==> src/rtl/detector_tom_pkg.sv <==
// Shared types and constants for the detector_tom tone decoder.
// Build option DETECTOR_TOM_SYNC_EN adds a two-flop synchronizer on pulso.
package detector_tom_pkg;

    localparam int unsigned CNT_W   = 4;
    localparam int unsigned SEL_W   = 4;
    localparam int unsigned MATCH_W = 3;

    localparam logic [CNT_W-1:0] PER_125 = CNT_W'(8);
    localparam logic [CNT_W-1:0] PER_250 = CNT_W'(4);
    localparam logic [CNT_W-1:0] PER_333 = CNT_W'(3);
    localparam logic [CNT_W-1:0] PER_500 = CNT_W'(2);

    localparam logic [SEL_W-1:0] SEL_NADA = 4'b0000;
    localparam logic [SEL_W-1:0] SEL_125  = 4'b0001;
    localparam logic [SEL_W-1:0] SEL_250  = 4'b0010;
    localparam logic [SEL_W-1:0] SEL_333  = 4'b0100;
    localparam logic [SEL_W-1:0] SEL_500  = 4'b1000;

    typedef enum logic [1:0] {
        OCIOSO  = 2'd0,
        MEDINDO = 2'd1,
        TRAVADO = 2'd2
    } estado_t;

    typedef struct packed {
        logic [SEL_W-1:0] seletor;
        logic             valido;
        logic             erro;
        logic [CNT_W-1:0] periodo;
    } saida_t;

    // Legal period -> one-hot note code; zero marks an illegal period.
    function automatic logic [SEL_W-1:0] periodo_para_codigo(input logic [CNT_W-1:0] per);
        logic [SEL_W-1:0] codigo;
        case (per)
            PER_125: codigo = SEL_125;
            PER_250: codigo = SEL_250;
            PER_333: codigo = SEL_333;
            PER_500: codigo = SEL_500;
            default: codigo = SEL_NADA;
        endcase
        return codigo;
    endfunction

endpackage

==> src/rtl/detector_tom_if.sv <==
// Control and result bundle between the tone decoder and its consumer.
interface detector_tom_if;

    logic                              habilita;
    logic                              pulso;
    logic [detector_tom_pkg::SEL_W-1:0] seletor;
    logic                              valido;
    logic                              erro;
    logic [detector_tom_pkg::CNT_W-1:0] periodo;

    modport master (
        output habilita, pulso,
        input  seletor, valido, erro, periodo
    );

    modport slave (
        input  habilita, pulso,
        output seletor, valido, erro, periodo
    );

endinterface

==> src/rtl/detector_borda.sv <==
// Rising-edge detector for the incoming pulse train.
// DETECTOR_TOM_SYNC_EN: insert a two-flop synchronizer ahead of the edge register.
module detector_borda (
    input  logic clock,
    input  logic reset,
    input  logic i_pulso,
    output logic o_borda_c
);

    logic r_amostra;
    logic r_anterior;

`ifdef DETECTOR_TOM_SYNC_EN
    logic r_sync1;

    always_ff @(posedge clock or negedge reset) begin
        if (!reset) begin
            r_sync1    <= 1'b0;
            r_amostra  <= 1'b0;
            r_anterior <= 1'b0;
        end else begin
            r_sync1    <= i_pulso;
            r_amostra  <= r_sync1;
            r_anterior <= r_amostra;
        end
    end
`else
    always_ff @(posedge clock or negedge reset) begin
        if (!reset) begin
            r_amostra  <= 1'b0;
            r_anterior <= 1'b0;
        end else begin
            r_amostra  <= i_pulso;
            r_anterior <= r_amostra;
        end
    end
`endif

    assign o_borda_c = r_amostra & ~r_anterior;

endmodule

==> src/rtl/detector_tom.sv <==
// Tone decoder: measures pulse period, confirms repeats, reports one-hot note.
// DETECTOR_TOM_SYNC_EN selects the synchronized input path in detector_borda.
module detector_tom
    import detector_tom_pkg::*;
#(
    parameter int unsigned CONFIRMACOES = 2,
    parameter int unsigned TIMEOUT      = 12
) (
    input  logic          clock,
    input  logic          reset,
    detector_tom_if.slave bus
);

    localparam logic [CNT_W-1:0]   CNT_TIMEOUT = CNT_W'(TIMEOUT);
    localparam logic [CNT_W-1:0]   CNT_MAX     = '1;
    localparam logic [MATCH_W-1:0] MATCH_ALVO  = MATCH_W'(CONFIRMACOES);
    localparam logic [MATCH_W-1:0] MATCH_MAX   = '1;

    estado_t            r_estado, w_estado_prox;
    logic [CNT_W-1:0]   r_cnt, w_cnt_prox;
    logic [CNT_W-1:0]   r_ultimo, w_ultimo_prox;
    logic [MATCH_W-1:0] r_match, w_match_prox;
    logic [MATCH_W-1:0] w_match_novo;
    saida_t             r_saida, w_saida_prox;

    logic               w_borda;
    logic [SEL_W-1:0]   w_codigo;
    logic               w_legal;
    logic               w_igual;
    logic [CNT_W-1:0]   w_cnt_inc;

    detector_borda u_borda (
        .clock     (clock),
        .reset     (reset),
        .i_pulso   (bus.pulso),
        .o_borda_c (w_borda)
    );

    // On an edge the counter still holds the distance from the previous edge.
    assign w_codigo     = periodo_para_codigo(r_cnt);
    assign w_legal      = |w_codigo;
    assign w_igual      = (r_cnt == r_ultimo);
    assign w_cnt_inc    = (r_cnt == CNT_MAX) ? r_cnt : r_cnt + CNT_W'(1);
    assign w_match_novo = !w_igual             ? MATCH_W'(1) :
                          (r_match == MATCH_MAX) ? r_match : r_match + MATCH_W'(1);

    always_ff @(posedge clock or negedge reset) begin
        if (!reset) begin
            r_estado <= OCIOSO;
            r_cnt    <= '0;
            r_ultimo <= '0;
            r_match  <= '0;
            r_saida  <= '0;
        end else begin
            r_estado <= w_estado_prox;
            r_cnt    <= w_cnt_prox;
            r_ultimo <= w_ultimo_prox;
            r_match  <= w_match_prox;
            r_saida  <= w_saida_prox;
        end
    end

    always_comb begin
        w_estado_prox     = r_estado;
        w_cnt_prox        = r_cnt;
        w_ultimo_prox     = r_ultimo;
        w_match_prox      = r_match;
        w_saida_prox      = r_saida;
        w_saida_prox.erro = 1'b0;

        if (!bus.habilita) begin
            w_estado_prox = OCIOSO;
            w_cnt_prox    = '0;
            w_ultimo_prox = '0;
            w_match_prox  = '0;
            w_saida_prox  = '0;
        end else begin
            case (r_estado)
                OCIOSO: begin
                    w_cnt_prox = '0;
                    if (w_borda) begin
                        w_estado_prox = MEDINDO;
                        w_cnt_prox    = CNT_W'(1);
                    end
                end
                MEDINDO, TRAVADO: begin
                    // An edge takes priority over a coincident timeout.
                    if (w_borda) begin
                        w_cnt_prox           = CNT_W'(1);
                        w_saida_prox.periodo = r_cnt;
                        if (!w_legal) begin
                            w_estado_prox        = MEDINDO;
                            w_match_prox         = '0;
                            w_saida_prox.erro    = 1'b1;
                            w_saida_prox.valido  = 1'b0;
                            w_saida_prox.seletor = SEL_NADA;
                        end else if (!(r_estado == TRAVADO && w_igual)) begin
                            w_match_prox  = w_match_novo;
                            w_ultimo_prox = r_cnt;
                            if (w_match_novo >= MATCH_ALVO) begin
                                w_estado_prox        = TRAVADO;
                                w_saida_prox.valido  = 1'b1;
                                w_saida_prox.seletor = w_codigo;
                            end else begin
                                w_estado_prox        = MEDINDO;
                                w_saida_prox.valido  = 1'b0;
                                w_saida_prox.seletor = SEL_NADA;
                            end
                        end
                    end else if (r_cnt == CNT_TIMEOUT) begin
                        w_estado_prox        = OCIOSO;
                        w_cnt_prox           = '0;
                        w_match_prox         = '0;
                        w_saida_prox.valido  = 1'b0;
                        w_saida_prox.seletor = SEL_NADA;
                    end else begin
                        w_cnt_prox = w_cnt_inc;
                    end
                end
                default: begin
                    w_estado_prox = OCIOSO;
                    w_cnt_prox    = '0;
                    w_match_prox  = '0;
                    w_saida_prox  = '0;
                end
            endcase
        end
    end

    assign bus.seletor = r_saida.seletor;
    assign bus.valido  = r_saida.valido;
    assign bus.erro    = r_saida.erro;
    assign bus.periodo = r_saida.periodo;

endmodule

==> src/flat_wrapper.sv <==
// flat-port wrapper written by rule: the top's interface ports become plain ports
module detector_tom_flat import detector_tom_pkg::*;
#(
    parameter int unsigned CONFIRMACOES = 2,
    parameter int unsigned TIMEOUT      = 12
)
  (clock, reset, bus_habilita, bus_pulso, bus_seletor, bus_valido, bus_erro, bus_periodo);
  detector_tom_if bus_i ();
  input  logic clock;
  input  logic reset;
  input wire logic [$bits(bus_i.habilita)-1:0] bus_habilita;
  input wire logic [$bits(bus_i.pulso)-1:0] bus_pulso;
  output wire logic [$bits(bus_i.seletor)-1:0] bus_seletor;
  output wire logic [$bits(bus_i.valido)-1:0] bus_valido;
  output wire logic [$bits(bus_i.erro)-1:0] bus_erro;
  output wire logic [$bits(bus_i.periodo)-1:0] bus_periodo;
  assign bus_i.habilita = bus_habilita;
  assign bus_i.pulso = bus_pulso;
  assign bus_seletor = bus_i.seletor;
  assign bus_valido = bus_i.valido;
  assign bus_erro = bus_i.erro;
  assign bus_periodo = bus_i.periodo;
  detector_tom #(.CONFIRMACOES(CONFIRMACOES), .TIMEOUT(TIMEOUT)) u_core (.clock(clock), .reset(reset), .bus(bus_i));
endmodule
==> config.mk <==
export PLATFORM = asap7
export DESIGN_NAME = detector_tom_flat
export DESIGN_NICKNAME = d
export VERILOG_FILES = /design/src/rtl/detector_tom_pkg.sv /design/src/rtl/detector_tom_if.sv /design/src/rtl/detector_borda.sv /design/src/rtl/detector_tom.sv /design/src/flat_wrapper.sv
export SDC_FILE = /design/constraint.sdc
export NUM_CORES = 1
export LEC_CHECK = 0
export BUFFER_PORTS_ARGS = -buffer_cell BUFx2_ASAP7_75t_R
export CORE_UTILIZATION = 46
export CORNER = BC
export DETAILED_ROUTE_END_ITERATION = 6
export PLACE_DENSITY = 0.65
export SLEW_MARGIN = 10
export SYNTH_ARGS = -nofsm -noshare
export SYNTH_HDL_FRONTEND = slang
export SYNTH_SLANG_ARGS = --single-unit
export TNS_END_PERCENT = 50
==> constraint.sdc <==
# times in ps, capacitances in fF
create_clock -name clock -period 290 [get_ports clock]
set_input_delay 58 -clock clock [delete_from_list [all_inputs] [get_ports clock]]
set_output_delay 58 -clock clock [all_outputs]
set_load 1 [all_outputs]
* Word level (Yosys, flattened, before mapping)
Cells that the tools add are included. W data, S select, Z words.
Word-level totals: input port bits 4, register bits after elaboration 25, word-level logic and storage cells 80, output and inout port bits 10
Cells by class: mux-type cells 37, eq/ne operators 20, reduce and logical (&&, ||, !) cells 8, $lt $le $gt $ge 1, add/sub/neg operators 2, bitwise logic cells 2
Operators by type and width (count):
- $mux W4 | 9
- $mux W5 | 6
- $mux W3 | 7
- $pmux W10 S2 | 1
- $pmux W4 S4 | 1
- $mux W2 | 7
- $eq A4 B4 Y1 const B | 3
- $mux W10 | 1
- $ne A5 B5 Y1 const B | 2
- $eq A4 B2 Y1 const B | 2
- $pmux W4 S2 | 1
- $ne A2 B1 Y1 const B | 3
- $ne A3 B3 Y1 const B | 2
- $pmux W3 S2 | 1
- $reduce_and A3 Y1 | 2
- $add A4 B1 Y4 const B | 1
- $eq A4 B3 Y1 const B | 1
- $eq A4 B4 Y1 | 1
- $ne A2 B2 Y1 const B | 2
- $ne A4 B3 Y1 const B | 1
- $pmux W2 S2 | 1
- $reduce_and A4 Y1 | 1
- $reduce_or A4 Y1 | 1
- $add A3 B1 Y3 const B | 1
- 11 further kinds | 12

* Longest topological paths before layout
Gate-level depths: netlist (run 1).
depth in word-level cells 10, mapped depth 8, depth with buffers taken out 5

* Hierarchy
A second synthesis (run 1) with hierarchy kept.
Second synthesis, totals: cells, all modules 154, area, all modules 22.147 sq um
Modules (own cells, without submodules):
- detector_tom | area each 21.112 sq um, cells each 149, seq. area each 8.719 sq um, instances 1
- detector_borda | area each 1.035 sq um, cells each 5, seq. area each 0.758 sq um, instances 1

* Least setup slack after synthesis (run 1)
No wires, ideal clock.
path type register to register, from register u_core.r_estado[0], to register u_core.r_match[2], setup slack 79.3 ps, arrival time 194.9 ps, period minus slack after synthesis 210.7 ps, path buffers 2, cell stages (with the launch flop) 8, cells stage by stage DFFASRHQNx1 > BUFx6f > XOR2x2 > OA211x2 > AO32x2 > BUFx6f > OR4x1 > AOI22x1
On the way: cells in the longest elaborated chain, start to end 4, elaborated cells on any way between the ends 11, classes of those cells eq/ne (5); mux (2); reduce/logical (4)
RTL lines:
- start: declaration | RTL line detector_tom.sv:19 | estado_t r_estado, w_estado_prox;
- start signal: assignment | RTL line detector_tom.sv:55 | r_estado <= w_estado_prox;
- $eq A2 B1 Y1 / $eq A2 B2 Y1 (equally long branches) | RTL line detector_tom.sv:78, detector_tom.sv:97
- $reduce_or A2 Y1 / $logic_and A1 B1 Y1 (equally long branches) | RTL line detector_tom.sv:78, detector_tom.sv:97
- $ne A5 B5 Y1 (no line) (tied with other cells)
- $reduce_and A3 Y1 (no line) / $mux W3 (equally long branches)
- end signal: assignment | RTL line detector_tom.sv:58 | r_match <= w_match_prox;
- end: declaration | RTL line detector_tom.sv:22 | logic [MATCH_W-1:0] r_match, w_match_prox;
Parallel ways exist; a longest one is shown, timed or not. A chain may end at the register's enable or synchronous reset.

* Final worst setup path (run 1)
from register u_core.r_cnt[0], to register u_core.r_saida (netlist bit u_core.bus.valido)
On the way: cells in the longest elaborated chain, start to end 9, elaborated cells on any way between the ends 20, classes of those cells order compare (1); eq/ne (8); mux (8); reduce/logical (3)
RTL lines:
- start: declaration | RTL line detector_tom.sv:20 | logic [CNT_W-1:0] r_cnt, w_cnt_prox;
- start signal: assignment | RTL line detector_tom.sv:56 | r_cnt <= w_cnt_prox;
- $eq A4 B4 Y1 | RTL line detector_tom.sv:42 | assign w_igual = (r_cnt == r_ultimo);
- $mux W3 | RTL line detector_tom.sv:44 | assign w_match_novo = !w_igual ? MATCH_W'(1) :
- $ge A3 B2 Y1 | RTL line detector_tom.sv:100 | if (w_match_novo >= MATCH_ALVO) begin
- $mux W5 | RTL line detector_tom.sv:100
- $mux W5 | RTL line detector_tom.sv:97 | end else if (!(r_estado == TRAVADO && w_igual)) begin
- $mux W5 | RTL line detector_tom.sv:91 | if (!w_legal) begin
- $mux W5 | RTL line detector_tom.sv:88 | if (w_borda) begin
- $pmux W10 S2 | RTL line detector_tom.sv:78 | case (r_estado)
- $mux W10 | RTL line detector_tom.sv:71 | if (!bus.habilita) begin
- end signal: assignment | RTL line detector_tom.sv:59 | r_saida <= w_saida_prox;
- end: declaration | RTL line detector_tom.sv:24 | saida_t r_saida, w_saida_prox;
Parallel ways exist; a longest one is shown, timed or not. The select of a mux whose other input is x is not followed.

==> results of run 1 <==
==> flip-flops by register name (all words and copies together), names as in the netlist <==
signal and count:
u_core.bus.periodo 4, u_core.bus.seletor 4, u_core.r_cnt 4, u_core.r_ultimo 4, u_core.r_match 3, u_core.r_estado 2, u_core.bus.erro 1, u_core.bus.valido 1
u_core.u_borda.r_amostra 1, u_core.u_borda.r_anterior 1
==> worst max-delay path: stages (launching register included) <==
cell	delay (ps)
DFFASRHQNx1	68
AND2x2	30
AO22x2	29
AO32x2	40
NOR2x1	35
OA21x2	24
==> cell usage in the layout (no fill, tap or decap), types with 3 or more instances in the layout <==
cell type and count:
OAI22x1 4, AND4x1 4, XNOR2x2 4, NOR2x1 5
NAND2x1 9, AO21x1 7, OR4x1 3, BUFx2 17
AND5x1 4, OAI21x1 3, OA211x2 8, OA21x2 7
TIEHIx1 25, AND2x2 5, AND3x1 5, INVx1 26
OR3x1 5, DFFASRHQNx1 25
==> stage by stage <==
| stage | power, mW | cells |
|---|---|---|
| 6_report | 0.311 | 228 |
| 3_5_place_dp | 0.257 | 224 |
| 2_1_floorplan | 0.251 | 173 |
| 4_1_cts | 0.312 | 228 |
| 5_1_grt | 0.323 | 228 |
| 3_3_place_gp | 0.255 | 224 |
==> where the power goes <==
part | leakage [nW] | internal [mW] | switching (mW)
sequential | 2.58 | 0.103 | 0.0183
clock | 0.174 | 0.0186 | 0.0385
combinational | 8.29 | 0.0575 | 0.0753
==> layout make-up <==
type | instances | area [um2]
Fill cell | 241 | 20.0
Sequential cell | 25 | 9.48
Multi-Input combinational cell | 87 | 9.40
Tap cell | 48 | 1.40
Inverter | 26 | 1.14
Tie cell | 25 | 1.09
Timing Repair Buffer | 13 | 0.948
Clock buffer | 4 | 0.292
==> path summary, 6_finish.rpt <==
| path | start | endpoint | slack [ps] | cells past startpoint |
|---|---|---|---|---|
| worst max-delay path | u_core.r_cnt[0] | u_core.bus.valido | 46 | 5 |
| worst min-delay path | bus_pulso | u_core.u_borda.r_amostra | 17 | 1 |
| worst max register to register | u_core.r_cnt[0] | u_core.bus.valido | 46 | 5 |
| worst min register to register | u_core.bus.periodo[0] | u_core.bus.periodo[0] | 39 | 1 |
| max in group asynchronous | reset | u_core.r_ultimo[3] | 243 | 1 |
| min in group asynchronous | reset | u_core.bus.seletor[3] | 29 | 1 |
==> routing by layer <==
metal	up-vias	part of all wire, %	global-route usage (%)
M2	795	40	13.9
M1	545	-	-
M7	-	0	0
M6	0	0	0
M4	9	6.9	1.50
M3	77	50	12.4
M5	0	2.2	1.85
==> logic make-up after synthesis <==
group	share of synthesized area (%)
AND/OR/NAND/NOR	19.7
AO/OA/AOI/OAI	20.2
buffers and inverters	10.7
flip-flops	44.7
XOR/XNOR	4.54
other	0.206
==> results.yml, run 1 <==
placed_design:
  port_buffers: 13
  finalWeightedCongestion: 0.512
  dpl_cell_area_um2: 23.5
  detailedPlace.worstSlack_ps: 53.2
  hpwl_um: 277
routing:
  dr.pass1.iters: 3
  viasPerCell: 6.25
  drc: 0
  vias: 1426
  wl_m4_um: 25
  avgRoutedWirePerCell_um: 1.58
  drt_iter0_drc: 35
  postRouteAntennaNets: 0
  drt-total-wl_um: 361
  wl_m3_um: 180
  wl_m2_um: 145
layout:
  fin_util_pct: 54.3
  syn_to_final_growth_pct: 12.1
  fin_nets: 185
  layout-drive-gt1-share_pct: 27.2
  num_antenna_cells: 0
  fin_area_um2: 23.8
die:
  die_y_um: 8.79
  start_util_pct: 48.4
  ios: 14
  rows: 24
  dieArea_um2: 77.2
  core_um2: 43.7
  die_w_um: 8.79
cts:
  cts_setup_buffers: 0
  clkSinkCount: 25
  cts_resized: 0
  cts_hold_buf: 0
  htree_num_levels: 1
  cts_buffers: 3
  clk_path_buf_depth: 2
  cts_tree: "done"
  cts_root_buffer: "BUFx2"
  clock_latency_ps: 37
  clk_pin_slew_ps: 30
logic_synthesis:
  synth_largest_area_cell: "DFFASRHQNx1"
  avgSynthCellArea_um2: 0.142
  synth_warnings: 1
  synth_top_area_share_pct: 44.7
  synthDistinctLibCells: 31
  ys_ff_latch: 25
  yosysMostFrequentCell: "INVx1"
  yosys-top-cells-count: "26 x INVx1, 25 x DFFASRHQNx1, 9 x NAND2x1"
  ys_seq_area_share_pct: 44.7
  synth_cells: 149
  syn-cell-area_um2: 21.2
  yosys-top-cells-area: "DFFASRHQNx1 45%, INVx1 5.4%, OA211x2 4.4%"
  synthArstFlopShare_pct: 100
  synth_ff_type: "DFFASRHQNx1"
global_routing:
  grt_usage_pct: 6.13
  grt_pass1_wl_um: 611
  grt_overflow: 0
  grt_max_degree: 26
  grt_pass1_vias: 1332
worst_setup_path:
  cp.required_ps: 314
  crit_type: "reg -> reg"
  cp_max_fo: 12
  startpoint_type: "flip-flop"
  crit_path_end_kind: "flip-flop"
  critPathArrivalTime_ps: 268
sta:
  fmax_mhz: 4100
  tightest_slew_ps: 79.9
  slew_headroom_pct: 75.0
  fin_crit_sh_pct: 84.0
  hold-worst-slack_ps: 16.8
  clock_skew_ps: 3.07
  finalMaxSlewViolations: 0
  rsz0062_at_grt: "false"
  setup_slack_ps: 46.3
  hold_viol: 0
  tns_ps: 0
  setup_viol: 0
  layout_min_cycle_time_ps: 244
outcome:
  status: "complete, no violations"
power_and_ir_drop:
  ir_drop_mv: 2.46
  power.density_mw_per_mm2: 13100
  power.leakage_nw: 11.0
worst_hold_path:
  hp-class: "in -> reg"
job:
  maxCapViolations: 0
Power figures use the tool's default switching activity.
==> inputs of run 2 (changes only) <==
clock period = 247 ps   (was 290 ps; I/O delays follow)
==> run 2 against run 1 <==
- utilization up 0.40 points
- sequential share of layout area down 0.29 points
- count of clock-buffer cells in the layout unchanged
- maximum frequency grew 1.3%
- global-route usage increased by 0.23 points
- total power up 20%
- non-clock buffer count up 2
- via count up 3.9%
- largest power group unchanged
- highest routed layer unchanged
==> results.yml, run 2 (synthesis results as in run 1) <==
power_and_ir_drop:
  seqPwrFrac_pct: 36.3
  p_switching_uw: 157
  ir_drop_mv: 3.01
  power_frac_clock_pct: 17.9
  comb_power_share_pct: 45.9
  power.leakage_nw: 11.3
  internal_power_uw: 215
  power.density_mw_per_mm2: 15600
  sw_frac_of_total_pct: 42.1
routing:
  postRouteAntennaNets: 0
  drt_iter0_drc: 31
  drt-total-wl_um: 368
  vias: 1481
  avgRoutedWirePerCell_um: 1.60
  drc: 0
  dr.pass1.iters: 2
  viasPerCell: 6.44
die:
  die_w_um: 8.79
  die_y_um: 8.79
  core_um2: 43.7
  rows: 24
  ios: 14
  start_util_pct: 48.4
  dieArea_um2: 77.2
cts:
  cts_setup_buffers: 0
  cts_resized: 0
  cts_tree: "done"
  htree_num_levels: 1
  cts_buffers: 3
  clk_pin_slew_ps: 30
  clk_path_buf_depth: 2
  cts_root_buffer: "BUFx2"
  clock_latency_ps: 37
  cts_hold_buf: 0
  clkSinkCount: 25
layout:
  num_antenna_cells: 0
  final_common_cell: "INVx1"
  syn_to_final_growth_pct: 12.9
  layout-drive-gt1-share_pct: 28.0
  fin_cells: 230
  fin_util_pct: 54.7
  fin_nets: 187
  final_cell_mix: "26 x INVx1, 25 x DFFASRHQNx1, 25 x TIEHIx1"
  fin_area_um2: 23.9
worst_setup_path:
  crit_family: "compound AO/OA/AOI/OAI gates"
  cp_slowest_cell: "DFFASRHQNx1"
  r2r_end: "u_core.bus.valido"
  max_stage_delay_ps: 67
  crit_type: "reg -> reg"
  crit_path_end_kind: "flip-flop"
  reg2regPathDepth: 5
  cp_cell_sequence: "XOR2x2 -> AO22x2 -> AO32x2 -> NOR2x1 -> OA21x2"
  timing.reg2reg.setup_slack_ps: 6
  crit_buf_inv: 0
  cp.required_ps: 271
  startpoint_type: "flip-flop"
  cp_max_fo: 12
  critPathArrivalTime_ps: 265
  r2r-start: "u_core.r_cnt[2]"
sta:
  tns_ps: 0
  fin_crit_sh_pct: 97.4
  hold_viol: 0
  tightest_slew_ps: 82.8
  finalMaxSlewViolations: 0
  setup_slack_ps: 6.41
  fmax_mhz: 4160
  slew_headroom_pct: 74.1
  clock_skew_ps: 3.64
  rsz0062_at_grt: "false"
  layout_min_cycle_time_ps: 241
  setup_viol: 0
job:
  maxCapViolations: 0
worst_hold_path:
  hp-class: "in -> reg"
  hold_path.startpoint: "bus_pulso"
  hold_depth: 1
  min_delay_worst_endpoint: "u_core.u_borda.r_amostra"
global_routing:
  grt_overflow: 0
  grt_usage_pct: 6.36
  grt_pass1_wl_um: 631
  grt_max_degree: 26
  grt_pass1_vias: 1324
placed_design:
  finalWeightedCongestion: 0.488
  detailedPlace.worstSlack_ps: 13.7
  dpl_cell_area_um2: 23.6
  port_buffers: 13
  post-place-cells: 226
  hpwl_um: 284
outcome:
  status: "complete, no violations"
run 2: changes by cell type in the layout (fill, tap and decap cells not counted):
cell / delta
BUFx3: +2
run 2: power groups by stage:
stage | combinational, mW | clock, mW | sequential, mW
after CTS | 0.171 | 0.0681 | 0.135
final | 0.171 | 0.0665 | 0.135
after global routing | 0.179 | 0.0714 | 0.136
after floorplan | 0.161 | 0 | 0.133
after global placement | 0.170 | 0 | 0.138
after detailed placement | 0.170 | 0 | 0.138
run 2: worst max path at each step:
stage,start,to,slack [ps],cells after the start
after floorplan,u_core.r_estado[0],u_core.r_match[2],36,7
after global placement,u_core.r_estado[1],u_core.bus.valido,16,5
after detailed placement,u_core.r_cnt[2],u_core.bus.seletor[2],14,5
after CTS,u_core.r_cnt[2],u_core.bus.seletor[2],10,5
after global routing,u_core.r_cnt[2],u_core.bus.valido,1,5
final,u_core.r_cnt[2],u_core.bus.valido,6,5
run 2: metal layers:
metal,wire [um],vias up,track usage [%]
M6,0,0,0
M4,33,9,1.55
M3,180,101,12.3
M5,8,0,1.91
M1,-,549,-
M2,145,822,15.3
M7,0,-,0
run 2: final cells by class:
type                            instances  area (um2)
Tap cell                               48        1.40
Multi-Input combinational cell         87        9.40
Fill cell                             228        19.8
Tie cell                               25        1.09
Sequential cell                        25        9.48
Timing Repair Buffer                   15        1.12
Clock buffer                            4       0.292
Inverter                               26        1.14
run 2: through the flow:
step | power [mW] | hold slack, ps
finish | 0.372 | 8.45
global route | 0.387 | 6.64
CTS | 0.374 | 8.40
detailed placement | 0.308 | 38.6
global placement | 0.308 | 39.0
floorplan | 0.294 | 32.5
==> inputs of run 3 (changes only) <==
BUFFER_PORTS_ARGS = unset   (was -buffer_cell BUFx2_ASAP7_75t_R)
DONT_BUFFER_PORTS = 1   (was unset)
PLACE_DENSITY = 0.62   (was 0.65)
==> run 3 against run 2 <==
- sequential power is essentially flat
- final cell count fell by 4.3%
- register-to-register slack improved by 9 ps
- count of clock-buffer cells in the layout unchanged
- clock skew rose by 0.084 ps
- non-clock buffer count decreased by 10
- sequential share of layout area up 1.2 points
- critical path type unchanged
- highest routed layer unchanged
==> results.yml, run 3 (synthesis results as in run 1) <==
placed_design:
  port_buffers: 0
  detailedPlace.worstSlack_ps: 22.0
  finalWeightedCongestion: 0.485
  dpl_cell_area_um2: 22.8
  hpwl_um: 272
routing:
  wl_m4_um: 29
  viasPerCell: 6.12
  drt-total-wl_um: 352
  wl_m2_um: 140
  dr.pass1.iters: 2
  avgRoutedWirePerCell_um: 1.60
  wl_m3_um: 175
  postRouteAntennaNets: 0
  vias: 1347
  drt_iter0_drc: 45
  drc: 0
worst_setup_path:
  startpoint_type: "flip-flop"
  crit_start: "u_core.r_cnt[2]"
  cp_max_fo: 9
  timing.reg2reg.setup_slack_ps: 16
  cp.required_ps: 271
  crit_family: "compound AO/OA/AOI/OAI gates"
  endpoint: "u_core.bus.valido"
  crit_path_end_kind: "flip-flop"
  max_stage_delay_ps: 67
  r2r-start: "u_core.r_cnt[2]"
  cp_slowest_cell: "DFFASRHQNx1"
  reg2regPathDepth: 5
  cp_num_cells: 5
  crit_buf_inv: 0
  cp_cell_sequence: "XOR2x2 -> AO22x2 -> AO32x2 -> NOR2x1 -> OA21x2"
  critPathArrivalTime_ps: 255
  crit_type: "reg -> reg"
  r2r_end: "u_core.bus.valido"
die:
  ios: 14
  die_w_um: 8.79
  rows: 24
  start_util_pct: 48.4
  core_um2: 43.7
  die_y_um: 8.79
  dieArea_um2: 77.2
power_and_ir_drop:
  power.leakage_nw: 10.7
  power.density_mw_per_mm2: 15600
  ir_drop_mv: 2.66
layout:
  final_cell_mix: "26 x INVx1, 25 x DFFASRHQNx1, 25 x TIEHIx1"
  n_fill_cell: 224
  seq_area_um2: 9.48
  fin_area_um2: 23.2
  num_antenna_cells: 0
  fin_nets: 177
  final_common_cell: "INVx1"
  multi_input_area_um2: 9.40
  fin_util_pct: 53.1
  syn_to_final_growth_pct: 9.57
  layout-drive-gt1-share_pct: 23.8
cts:
  cts_resized: 0
  cts_root_buffer: "BUFx2"
  clk_path_buf_depth: 2
  htree_num_levels: 1
  cts_hold_buf: 2
  clk_pin_slew_ps: 28
  cts_tree: "done"
  cts_buffers: 3
  cts_setup_buffers: 0
  clkSinkCount: 25
  clock_latency_ps: 37
sta:
  clock_skew_ps: 3.73
  layout_min_cycle_time_ps: 231
  tightest_slew_ps: 79.2
  setup_slack_ps: 15.6
  tns_ps: 0
  slew_headroom_pct: 75.3
  fin_crit_sh_pct: 93.7
  setup_viol: 0
  rsz0062_at_grt: "false"
  fmax_mhz: 4320
  finalMaxSlewViolations: 0
  hold_viol: 0
job:
  maxCapViolations: 0
outcome:
  status: "complete, no violations"
global_routing:
  grt_overflow: 0
  grt_pass1_wl_um: 570
  grt_pass1_vias: 1258
  grt_usage_pct: 5.83
  grt_max_degree: 26
worst_hold_path:
  hp-class: "in -> reg"
  hold_path.startpoint: "bus_pulso"
[run 3: per-stage QoR]
step | hold WS, ps | total power, mW | instances
global route | 6.77 | 0.376 | 220
global placement | 33.0 | 0.296 | 214
finish | 9.22 | 0.361 | 220
detailed placement | 33.1 | 0.296 | 214
floorplan | 32.5 | 0.294 | 173
CTS | 8.28 | 0.364 | 220
[run 3: per-layer routing]
metal  vias to the layer above  global-route usage [%]  part of all wire (%)
M7                           -                       0                     0
M6                           0                       0                     0
M5                           0                    1.80                   2.0
M4                           8                    1.72                   8.2
M3                          62                    11.7                    50
M2                         748                    13.2                    40
M1                         529                       -                     -
[run 3: cell type report]
class                      count  share of cell area [%]
timing repair buffer           5                    1.76
sequential                    25                    40.8
tie                           25                    4.71
tap                           48                    6.03
inverter                      26                    4.90
multi-input combinational     87                    40.5
clock buffer                   4                    1.26
[run 3: worst min path at each step]
stage / slack (ps) / to / depth (start not counted)
global route: 7 / u_core.u_borda.r_amostra / 1
CTS: 8 / u_core.u_borda.r_amostra / 1
detailed placement: 33 / u_core.bus.valido / 0
floorplan: 32 / u_core.bus.erro / 0
global placement: 33 / u_core.bus.valido / 0
finish: 9 / u_core.u_borda.r_amostra / 1
[run 3: power by group]
part	switching, mW	internal [mW]	total (mW)
sequential	0.0135	0.121	0.135
clock	0.0435	0.0218	0.0653
combinational	0.0944	0.0671	0.161
total	0.151	0.210	0.361
